`src/rtl/sat_counter.sv`:
```
// rtl/sat_counter.sv - saturating up-counter with synchronous clear
module sat_counter #(
  parameter int W = 8
) (
  input  logic         i_clk,
  input  logic         i_rst,
  input  logic         i_clr,
  input  logic         i_inc,
  output logic [W-1:0] o_count
);

  logic [W-1:0] r_count;

  // a clear coinciding with an increment keeps that one event
  always_ff @(posedge i_clk or posedge i_rst) begin
    if (i_rst) begin
      r_count <= '0;
    end else if (i_clr) begin
      r_count <= i_inc ? W'(1) : '0;
    end else if (i_inc && (r_count != '1)) begin
      r_count <= r_count + W'(1);
    end
  end

  assign o_count = r_count;

endmodule

```
`config.mk`:
```
export PLATFORM = asap7
export DESIGN_NAME = sat_counter
export DESIGN_NICKNAME = d
export VERILOG_FILES = /design/src/rtl/sat_counter.sv
export SDC_FILE = /design/constraint.sdc
export NUM_CORES = 1
export LEC_CHECK = 0
export BUFFER_PORTS_ARGS = -buffer_cell BUFx2_ASAP7_75t_R
export CORE_AREA = 3 3 7.1 7.3
export CORNER = BC
export CTS_BUF_LIST = BUFx4_ASAP7_75t_R
export DETAILED_ROUTE_END_ITERATION = 10
export DIE_AREA = 0 0 10.1 10.3
export GPL_TIMING_DRIVEN = 0
export PLACE_DENSITY_LB_ADDON = 0.08
export SLEW_MARGIN = 15
export SYNTH_ARGS = -nofsm -noshare
export SYNTH_HDL_FRONTEND = slang
export SYNTH_SLANG_ARGS = --single-unit
```
`constraint.sdc`:
```
# times in ps, capacitances in fF
create_clock -name i_clk -period 430 [get_ports i_clk]
set_input_delay 86 -clock i_clk [delete_from_list [all_inputs] [get_ports i_clk]]
set_output_delay 86 -clock i_clk [all_outputs]
set_load 5 [all_outputs]
```
After elaboration in Yosys (flattened, before gate mapping)
Cells that the tools add are included.
{ "totals": {"word_cells": 8, "reg_bits": 8} }
{ "op_classes": {"mux": 3, "reduce_logical": 2, "addsub": 1, "n_eq_ne": 1} }
{ "ops": {"columns": ["cell", "count"], "rows": [
  ["8-bit 2-to-1 mux", 2],
  ["8-bit by 1-bit adder with 8-bit output, second input constant", 1],
  ["8-bit != test, second input constant", 1],
  ["2-bit nonzero test", 1],
  ["1-bit logical AND", 1],
  ["1-bit 2-to-1 mux", 1]
]} }

Longest topological paths before layout
Gate-level depths: netlist of run 1.
{ "depth": {"word_depth": 4, "ltp_mapped": 4} }

Worst setup path before layout of run 1
Ideal clock, no wire load.
{ "synth_timing": {"path_kind": "reg-to-output", "startpoint": "register r_count[0], in the netlist o_count[0]", "endpoint": "output port o_count[0]", "path_slack_ps": 264.2, "required_ps": 344.0, "arrival_ps": 79.8, "path_stages_with_launch": 2, "path_buffers": 0, "path_cell_list": "DFFASRHQNx1 -> INVx1"} }
{ "synth_rtl": {"columns": ["element", "line_no", "text"], "rows": [
  ["from (decl)", "12", "logic [W-1:0] r_count;"],
  ["from (signal assigned)", "19", "r_count <= i_inc ? W'(1) : '0;"],
  ["from (signal assigned)", "21", "r_count <= r_count + W'(1);"],
  ["to (decl)", "9", "output logic [W-1:0] o_count"]
]} }
No word-level cell between the ends.

Final worst setup path of run 1
{ "layout_timing": {"startpoint": "register r_count[0], in the netlist o_count[0]", "endpoint": "output port o_count[0]"} }
No word-level cell between the ends.

==> metrics.yaml, run 1 <==
logic_synthesis:
  yosys.area_share.adder_pct: 0
  yosys_register_bits: 8
  yosys_warnings: 1
  netlist_top_cells_count: "INVx1 (13), DFFASRHQNx1 (8), OA211x2 (4)"
  synth_top_flop_cell: "DFFASRHQNx1"
  synth_comb_area_leader: "simple AND/OR/NAND/NOR gates"
  synth_xor_area_share_pct: 2.69
  synth_cell_types: 19
  synth_top_area_share_pct: 46.6
  synth_area_sq_um: 6.50
  postSynthAreaPerCell_sq_um: 0.133
  yosys.area.top_type: "DFFASRHQNx1"
  syn-instance-count: 49
  synth_simple_gate_area_share_pct: 22.0
  yosysSeqAreaShare_pct: 46.6
  ys_async_sr_fraction_pct: 100
  synth_most_common_cell: "INVx1"
  synth_compound_area_share_pct: 19.3
  synthTopCellsByArea: "DFFASRHQNx1 (47%), INVx1 (8.7%), OA211x2 (7.2%)"
setup_path:
  cp_slowest_cell: "DFFASRHQNx1"
  cp.arrival_ps: 127
  start_kind: "flip-flop"
  path_class: "reg2out"
  worstPathRequired_ps: 344
  reg2regPathDepth: 4
  critPathMaxFanout: 7
  critPathMaxStageDelay_ps: 56
  crit_chain: "INVx1 -> BUFx2"
  cp_num_buf_inv: 2
  cp_num_cells: 2
  critPathTopFamily: "flip-flops"
  critPathCaptureType: "output port"
clock_tree:
  h-tree-depth: 1
  cts_sinks: 8
  clkTransAtPathRegs_ps: 10
  cts_buffers: 3
  post_cts_resized: 0
  cts_tree: "built"
  ctsRootBufferMaster: "BUFx4"
  cts_setup_buffers: 0
  clock_path_buffers: 2
  holdBufCountCts: 0
  worstSkewPairLatency_ps: 34
routing:
  viasPerCell: 4.73
  vias: 473
  drt-initial-drc-count: 4
  ant_nets: 0
  wl_um: 140
  wl_per_cell_um: 1.40
  route.detailed.drc: 0
  drt_pre_antenna_iters: 2
outcome:
  outcome: "finished clean"
worst_hold_path:
  min_path_type: "reg2reg"
  whs_path_depth: 1
finish:
  area_delta_synth_final_pct: 35.2
  largest_register_ffs: 8
  fin_area_sq_um: 8.79
  nFillCells: 101
  antenna_cells: 0
  fin_nets: 76
  regArea_sq_um: 3.03
  multi_input_area_sq_um: 2.86
  drive_gt1_share_pct: 35.7
timing:
  fmax_mhz: 4690
  fin_skew_ps: 0.750
  setup_viol: 0
  hold_violations: 0
  slew_headroom_pct: 84.9
  tightest_slew_ps: 48.4
  maxSlewViolCount: 0
  period_minus_slack_ps: 213
  min_period_over_period_pct: 49.6
  fin_setup_tns_ps: 0
  rsz0062_at_grt: "false"
die:
  io_pins: 12
  row_count: 15
  die_h_um: 10.3
  die-width_um: 10.1
  dieArea_sq_um: 104
  fp.coreArea_sq_um: 16.4
  start_util_pct: 39.6
grt:
  grt_pass1_vias: 490
  grt_pass1_wl_um: 235
  grt_max_degree: 9
  grt_overflow_total: 0
  gr-usage-all-layers_pct: 1.82
placed_design:
  gp_congestion: 0.464
  port-buffer-count: 11
  dpl-instance-area_sq_um: 8.49
  hpwl_um: 119
run:
  maxCapViolCount: 0
power_and_ir_drop:
  leakagePower_nw: 3.83
  ir_drop_v: 0.00161
  power_density_mw_per_mm2: 6200
[cell type report]
type                       count  area share, %
timing repair buffer          11           9.12
inverter                      13           6.47
tap                           30           9.95
clock buffer                   3           3.48
multi-input combinational     27           32.5
sequential                     8           34.5
tie                            8           3.98
[final timing paths]
| check | slack (ps) | from | to |
|---|---|---|---|
| max | 217 | o_count[0] | o_count[0] |
| min reg2reg | 43 | o_count[7] | o_count[7] |
| max in group asynchronous | 360 | i_rst | o_count[4] |
| min in group asynchronous | 61 | i_rst | o_count[0] |
| max reg2reg | 258 | o_count[0] | o_count[1] |
| min | 43 | o_count[7] | o_count[7] |
[cells in the final DEF (no fill, tap or decap), drive strengths merged]
master | netlist | final
OR2 | 1 | 1
NOR2 | 2 | 2
AOI21 | 2 | 2
TIEHI | 1 | 8
OA211 | 4 | 4
OR4 | 3 | 3
DFFASRHQN | 8 | 8
AND2 | 1 | 1
OR5 | 1 | 1
OA21 | 2 | 2
AND3 | 2 | 2
INV | 13 | 13
XNOR2 | 1 | 1
AO21 | 2 | 2
OR3 | 3 | 3
AOI211 | 1 | 1
BUF | 0 | 14
NAND2 | 2 | 2
[cells by family (layout without fill, tap and decap cells)]
group | count (synthesis) | after routing
buf+inv | 13 | 27
flops | 8 | 8
compound gates | 11 | 11
xor+xnor | 1 | 1
simple gates | 15 | 15
other cells | 1 | 8
[metal layers]
| layer | global-route usage (%) | vias up | routed length (um) |
|---|---|---|---|
| M1 | - | 196 | - |
| M2 | 3.67 | 245 | 51 |
| M3 | 3.15 | 24 | 65 |
| M4 | 1.41 | 8 | 16 |
| M5 | 0.760 | 0 | 6 |
| M6 | 0 | 0 | 0 |
| M7 | 0 | - | 0 |
[through the flow]
stage               instances  power (mW)  hold slack (ps)  worst slack [ps]  util, %
floorplan                  56      0.0262             40.2               264        -
global placement           97      0.0289             42.5               243     51.7
detailed placement         97      0.0289             42.8               243     51.7
CTS                       100      0.0550             43.1               216     53.6
global route              100      0.0569             45.6               211     53.6
finish                    100      0.0545             43.1               217     53.6
[power by group]
group | leakage (nW) | internal [mW] | total, mW | switching (mW)
clock | 0.228 | 0.0166 | 0.0261 | 0.00949
combinational | 2.78 | 0.00351 | 0.00882 | 0.00531
sequential | 0.826 | 0.0180 | 0.0196 | 0.00160
[worst reg2reg max path: cells and delay by family (launching register included)]
kind,cells,stage delay (ps)
simple gates,2,67
flops,1,56
compound gates,1,30
buf+inv,1,6
Power figures use the tool's default switching activity.
==> inputs of run 2 (changes only) <==
ABC_AREA = 1   (was default)
CORE_AREA = default   (was 3 3 7.1 7.3)
CORE_MARGIN = 3   (was default)
CORE_UTILIZATION = 51   (was default)
DIE_AREA = default   (was 0 0 10.1 10.3)
clock period = 190 ps   (was 430 ps; I/O delays follow)
==> metrics.yaml, run 2 <==
outcome:
  outcome: "finished clean"  # unchanged
logic_synthesis:
  yosys.area.top_type: "DFFASRHQNx1"  # unchanged
  synth_cell_types: 15  # was 19
  synth_most_common_cell: "INVx1"  # unchanged
  yosys_register_bits: 8  # unchanged
  yosysSeqAreaShare_pct: 36.6  # was 46.6%
  synth_area_sq_um: 8.30  # was 6.50 sq um
  syn-instance-count: 64  # was 49
  postSynthAreaPerCell_sq_um: 0.130  # was 0.133 sq um
  synth_top_flop_cell: "DFFASRHQNx1"  # unchanged
  synth_top_area_share_pct: 36.6  # was 46.6%
  yosys_warnings: 1  # unchanged
  ys_async_sr_fraction_pct: 100  # unchanged
  synthTopCellsByArea: "DFFASRHQNx1 (37%), OAI21x1 (13%), NAND3x1 (7.7%)"  # was DFFASRHQNx1 (47%), INVx1 (8.7%), OA211x2 (7.2%)
  netlist_top_cells_count: "INVx1 (14), OAI21x1 (9), DFFASRHQNx1 (8)"  # was INVx1 (13), DFFASRHQNx1 (8), OA211x2 (4)
grt:
  grt_pass1_vias: 561  # was 490
  gr-usage-all-layers_pct: 2.09  # was 1.82%
  grt_overflow_total: 0  # unchanged
  grt_max_degree: 11  # was 9
  grt_pass1_wl_um: 262  # was 235 um
power_and_ir_drop:
  ir_drop_v: 0.00234  # was 0.00161 V
  power.total_uw: 140  # was 54.5 uW
  leakagePower_nw: 5.14  # was 3.83 nW
  power_density_mw_per_mm2: 13000  # was 6200 mW/mm^2
finish:
  antenna_cells: 0  # unchanged
  largest_register_ffs: 8  # unchanged
  drive_gt1_share_pct: 29.9  # was 35.7%
  area_delta_synth_final_pct: 29.7  # was 35.2%
  final_cell_mix: "INVx1 (14), BUFx2 (11), OAI21x1 (9)"  # was INVx1 (13), BUFx2 (11), DFFASRHQNx1 (8), TIEHIx1 (8), OA211x2 (4)
  fin_nets: 93  # was 76
  layoutNonFillerInstCount: 115  # was 100
  postLayoutCoreUtil_pct: 71.2  # was 53.6%
  mostFrequentLayoutCell: "INVx1"  # unchanged
  nFillCells: 93  # was 101
  fin_area_sq_um: 10.8  # was 8.79 sq um
timing:
  rsz0062_at_grt: "false"  # unchanged
  tightest_slew_ps: 83.4  # was 48.4 ps
  hold_violations: 0  # unchanged
  setup_viol: 0  # unchanged
  fmax_mhz: 5850
  fin_setup_tns_ps: 0  # unchanged
  timing.hold.ws_ps: 12.1  # was 43.1 ps
  setup_slack_ps: 19.1  # was 217 ps
  maxSlewViolCount: 0  # unchanged
  fin_skew_ps: 0.825  # was 0.750 ps
  min_period_over_period_pct: 89.9
  slew_headroom_pct: 73.9  # was 84.9%
  period_minus_slack_ps: 171
routing:
  route.detailed.drc: 0  # unchanged
  viasPerCell: 5.00  # was 4.73
  wl_per_cell_um: 1.43  # was 1.40 um
  drt_pre_antenna_iters: 2  # unchanged
  vias: 575  # was 473
  wl_um: 165  # was 140 um
  drt-initial-drc-count: 18  # was 4
  ant_nets: 0  # unchanged
setup_path:
  critPathMaxFanout: 4  # was 7
  critPathCaptureType: "output port"  # unchanged
  cp_slowest_cell: "DFFASRHQNx1"  # unchanged
  critPathMaxStageDelay_ps: 50  # was 56 ps
  r2r_setup_slack_ps: 20  # was 258 ps
  crit_chain: "INVx1 -> BUFx2"  # unchanged
  worstPathRequired_ps: 152  # was 344 ps
  cp.arrival_ps: 133  # was 127 ps
  path_class: "reg2out"  # unchanged
  critPathTopFamily: "flip-flops"  # unchanged
  start_kind: "flip-flop"  # unchanged
  cp_num_buf_inv: 2  # unchanged
placed_design:
  dpl-instance-area_sq_um: 10.2  # was 8.49 sq um
  hpwl_um: 135  # was 119 um
  gp_congestion: 0.499  # was 0.464
  place_ws_ps: 2.24  # was 243 ps
  place_inst: 110  # was 97
  port-buffer-count: 11  # unchanged
die:
  start_util_pct: 54.9  # was 39.6%
  fp.coreArea_sq_um: 15.1  # was 16.4 sq um
  die-width_um: 10.0  # was 10.1 um
  die_h_um: 10.0  # was 10.3 um
  dieArea_sq_um: 101  # was 104 sq um
  io_pins: 12  # unchanged
  row_count: 14  # was 15
clock_tree:
  clock_path_buffers: 2  # unchanged
  h-tree-depth: 1  # unchanged
  holdBufCountCts: 0  # unchanged
  cts_tree: "built"  # unchanged
  ctsRootBufferMaster: "BUFx4"  # unchanged
  post_cts_resized: 0  # unchanged
  cts_sinks: 8  # unchanged
  worstSkewPairLatency_ps: 34  # about the same
  cts_buffers: 3  # unchanged
  clkTransAtPathRegs_ps: 10  # about the same
  cts_setup_buffers: 0  # unchanged
worst_hold_path:
  min_path_type: "in2reg"  # was reg2reg
run:
  maxCapViolCount: 0  # unchanged
-- run 2: per-layer routing --
layer	share of wire, %	wire (um)	vias up	GRT usage (%)
M1	-	-	233	-
M2	35	57	309	3.78
M3	49	81	21	3.71
M4	9.7	16	12	1.81
M5	6.1	10	0	1.02
M6	0	0	0	0
M7	0	0	-	0
-- run 2: final cells by class --
cell class	instances	area (sq um)	share of cell area, %
clock buffers	3	0.306	2.85
flip-flops and latches	8	3.03	28.2
tie cells	8	0.350	3.25
inverters	15	0.700	6.50
well taps	28	0.816	7.59
multi-input cells	40	4.52	42.0
repair buffers	13	1.04	9.62
-- run 2: final timing paths --
kind,start,cells after the start,endpoint
max reg2reg,o_count[0],7,o_count[6]
max,o_count[6],2,o_count[6]
min,i_clr,2,o_count[7]
max in group asynchronous,i_rst,2,o_count[6]
min in group asynchronous,i_rst,2,o_count[4]
min reg2reg,o_count[7],1,o_count[7]
-- run 2: power breakdown --
group	total, mW	switching [mW]	internal, mW	leakage, nW
Sequential	0.0460	0.00375	0.0423	0.830
Clock	0.0594	0.0218	0.0376	0.228
Combinational	0.0349	0.0233	0.0116	4.08
-- run 2: cell families (layout without fill, tap and decap cells) --
logic type / count (synthesis) / in the layout / synth area share [%]
AO/OA/AOI/OAI: 12 / 12 / 16.9
XOR/XNOR: 1 / 1 / 1.93
buffers and inverters: 15 / 31 / 8.44
flip-flops: 8 / 8 / 36.6
other: 1 / 8 / 0.527
AND/OR/NAND/NOR: 27 / 27 / 35.7
==> inputs of run 3 (changes only) <==
GPL_TIMING_DRIVEN = 1   (was 0)
==> metrics.yaml, run 3 (same netlist as run 2, synthesis figures left out) <==
routing:
  drt_pre_antenna_iters: 2  # unchanged
  viasPerCell: 4.98  # was 5.00
  route.detailed.drc: 0  # unchanged
  wl_um: 155  # was 165 um
  wl_per_cell_um: 1.36  # was 1.43 um
  drt-initial-drc-count: 9  # was 18
  ant_nets: 0  # unchanged
  vias: 568  # was 575
setup_path:
  critPathTopFamily: "simple AND/OR/NAND/NOR gates"  # was flip-flops
  cpMostUsedCell: "OAI21x1"
  cp_num_buf_inv: 1  # was 2
  critPathMaxFanout: 10  # was 4
  cp_slowest_cell: "DFFASRHQNx1"  # unchanged
  critPathCaptureType: "flip-flop"  # was output port
  start_kind: "flip-flop"  # unchanged
  critPathMaxStageDelay_ps: 55  # was 50 ps
  path_class: "reg2reg"  # was reg2out
  r2r-start: "o_count[0]"  # unchanged
  cp.arrival_ps: 197  # was 133 ps
  crit_chain: "NOR2x2 -> NAND2x2 -> OAI21x1 -> BUFx3 -> AND2x2 -> OAI21x1"  # was INVx1 -> BUFx2
  crit_start: "o_count[0]"  # was o_count[6]
  worstPathRequired_ps: 211  # was 152 ps
grt:
  grt_pass1_wl_um: 251  # was 262 um
  gr-usage-all-layers_pct: 1.98  # was 2.09%
  grt_overflow_total: 0  # unchanged
  grt_max_degree: 11  # unchanged
  grt_pass1_vias: 518  # was 561
power_and_ir_drop:
  intPower_uw: 90.6  # was 91.5 uW
  leakagePower_nw: 5.01  # was 5.14 nW
  ir_drop_v: 0.00257  # was 0.00234 V
  power_frac_seq_pct: 33.3  # was 32.8%
  p_sw_share_pct: 34.5  # was 34.8%
  p_comb_share_pct: 24.3  # was 24.9%
  p_switching_uw: 47.7  # was 48.9 uW
  power.total_uw: 138  # was 140 uW
  p_clk_share_pct: 42.4  # was 42.3%
  power_density_mw_per_mm2: 13000  # about the same
die:
  fp.coreArea_sq_um: 15.1  # unchanged
  row_count: 14  # unchanged
  die_h_um: 10.0  # unchanged
  dieArea_sq_um: 101  # unchanged
  die-width_um: 10.0  # unchanged
  start_util_pct: 54.9  # unchanged
  io_pins: 12  # unchanged
outcome:
  outcome: "finished clean"  # unchanged
placed_design:
  gp_congestion: 0.500  # was 0.499
  place_inst: 111  # was 110
  port-buffer-count: 11  # unchanged
  hpwl_um: 134  # was 135 um
  place_ws_ps: 16.0  # was 2.24 ps
  dpl-instance-area_sq_um: 10.3  # was 10.2 sq um
clock_tree:
  cts_buffers: 3  # unchanged
  clkTransAtPathRegs_ps: 9  # was 10 ps
  post_cts_resized: 0  # unchanged
  ctsRootBufferMaster: "BUFx4"  # unchanged
  clock_path_buffers: 2  # unchanged
  cts_setup_buffers: 0  # unchanged
  worstSkewPairLatency_ps: 34  # about the same
  cts_sinks: 8  # unchanged
  cts_tree: "built"  # unchanged
  h-tree-depth: 1  # unchanged
  holdBufCountCts: 0  # unchanged
timing:
  slew_headroom_pct: 73.5  # was 73.9%
  timing.hold.ws_ps: 12.2  # was 12.1 ps
  hold_violations: 0  # unchanged
  tightest_slew_ps: 84.8  # was 83.4 ps
  setup_slack_ps: 13.3  # was 19.1 ps
  period_minus_slack_ps: 177  # was 171 ps
  min_period_over_period_pct: 93.0  # was 89.9%
  fmax_mhz: 5660  # was 5850 MHz
  rsz0062_at_grt: "false"  # unchanged
  maxSlewViolCount: 0  # unchanged
  setup_viol: 0  # unchanged
  fin_setup_tns_ps: 0  # unchanged
  fin_skew_ps: 0.785  # was 0.825 ps
worst_hold_path:
  min_path_type: "in2reg"  # unchanged
  hold_start: "i_clr"  # unchanged
finish:
  fin_area_sq_um: 10.6  # was 10.8 sq um
  mostFrequentLayoutCell: "INVx1"  # unchanged
  largest_register_ffs: 8  # unchanged
  layoutNonFillerInstCount: 114  # was 115
  nFillCells: 84  # was 93
  postLayoutCoreUtil_pct: 70.3  # was 71.2%
  fin_nets: 92  # was 93
  antenna_cells: 0  # unchanged
  drive_gt1_share_pct: 29.1  # was 29.9%
  final_cell_mix: "INVx1 (14), BUFx2 (11), OAI21x1 (9)"  # unchanged
  area_delta_synth_final_pct: 27.9  # was 29.7%
run:
  maxCapViolCount: 0  # unchanged
run 3: path summary, 6_finish.rpt:
| kind | depth (start not counted) | slack, ps | end |
|---|---|---|---|
| worst max-delay path | 6 | 13 | o_count[2] |
| worst min-delay path | 2 | 12 | o_count[7] |
| worst max register to register | 6 | 13 | o_count[2] |
| worst min register to register | 1 | 45 | o_count[7] |
| max in group asynchronous | 2 | 167 | o_count[6] |
| min in group asynchronous | 2 | 13 | o_count[5] |
run 3: per-layer routing:
metal | routed length [um] | vias to the layer above | global-route usage [%] | part of all wire, %
M7 | 0 | - | 0 | 0
M2 | 55 | 305 | 3.82 | 35
M4 | 16 | 8 | 1.65 | 10
M1 | - | 231 | - | -
M5 | 8 | 0 | 0.772 | 5.2
M6 | 0 | 0 | 0 | 0
M3 | 75 | 24 | 3.50 | 48
run 3: cell type report:
type	count	area, sq um	share of cell area, %
Clock buffer	3	0.306	2.88
Multi-Input combinational cell	40	4.52	42.6
Tie cell	8	0.350	3.30
Inverter	15	0.700	6.59
Tap cell	28	0.816	7.69
Sequential cell	8	3.03	28.6
Timing Repair Buffer	12	0.889	8.38
run 3: power groups by stage:
stage               clock network (mW)  logic, mW  registers, mW
finish                          0.0586     0.0336         0.0460
global route                    0.0618     0.0352         0.0462
CTS                             0.0601     0.0339         0.0461
detailed placement                   0     0.0337         0.0469
global placement                     0     0.0338         0.0467
floorplan                            0     0.0263         0.0465
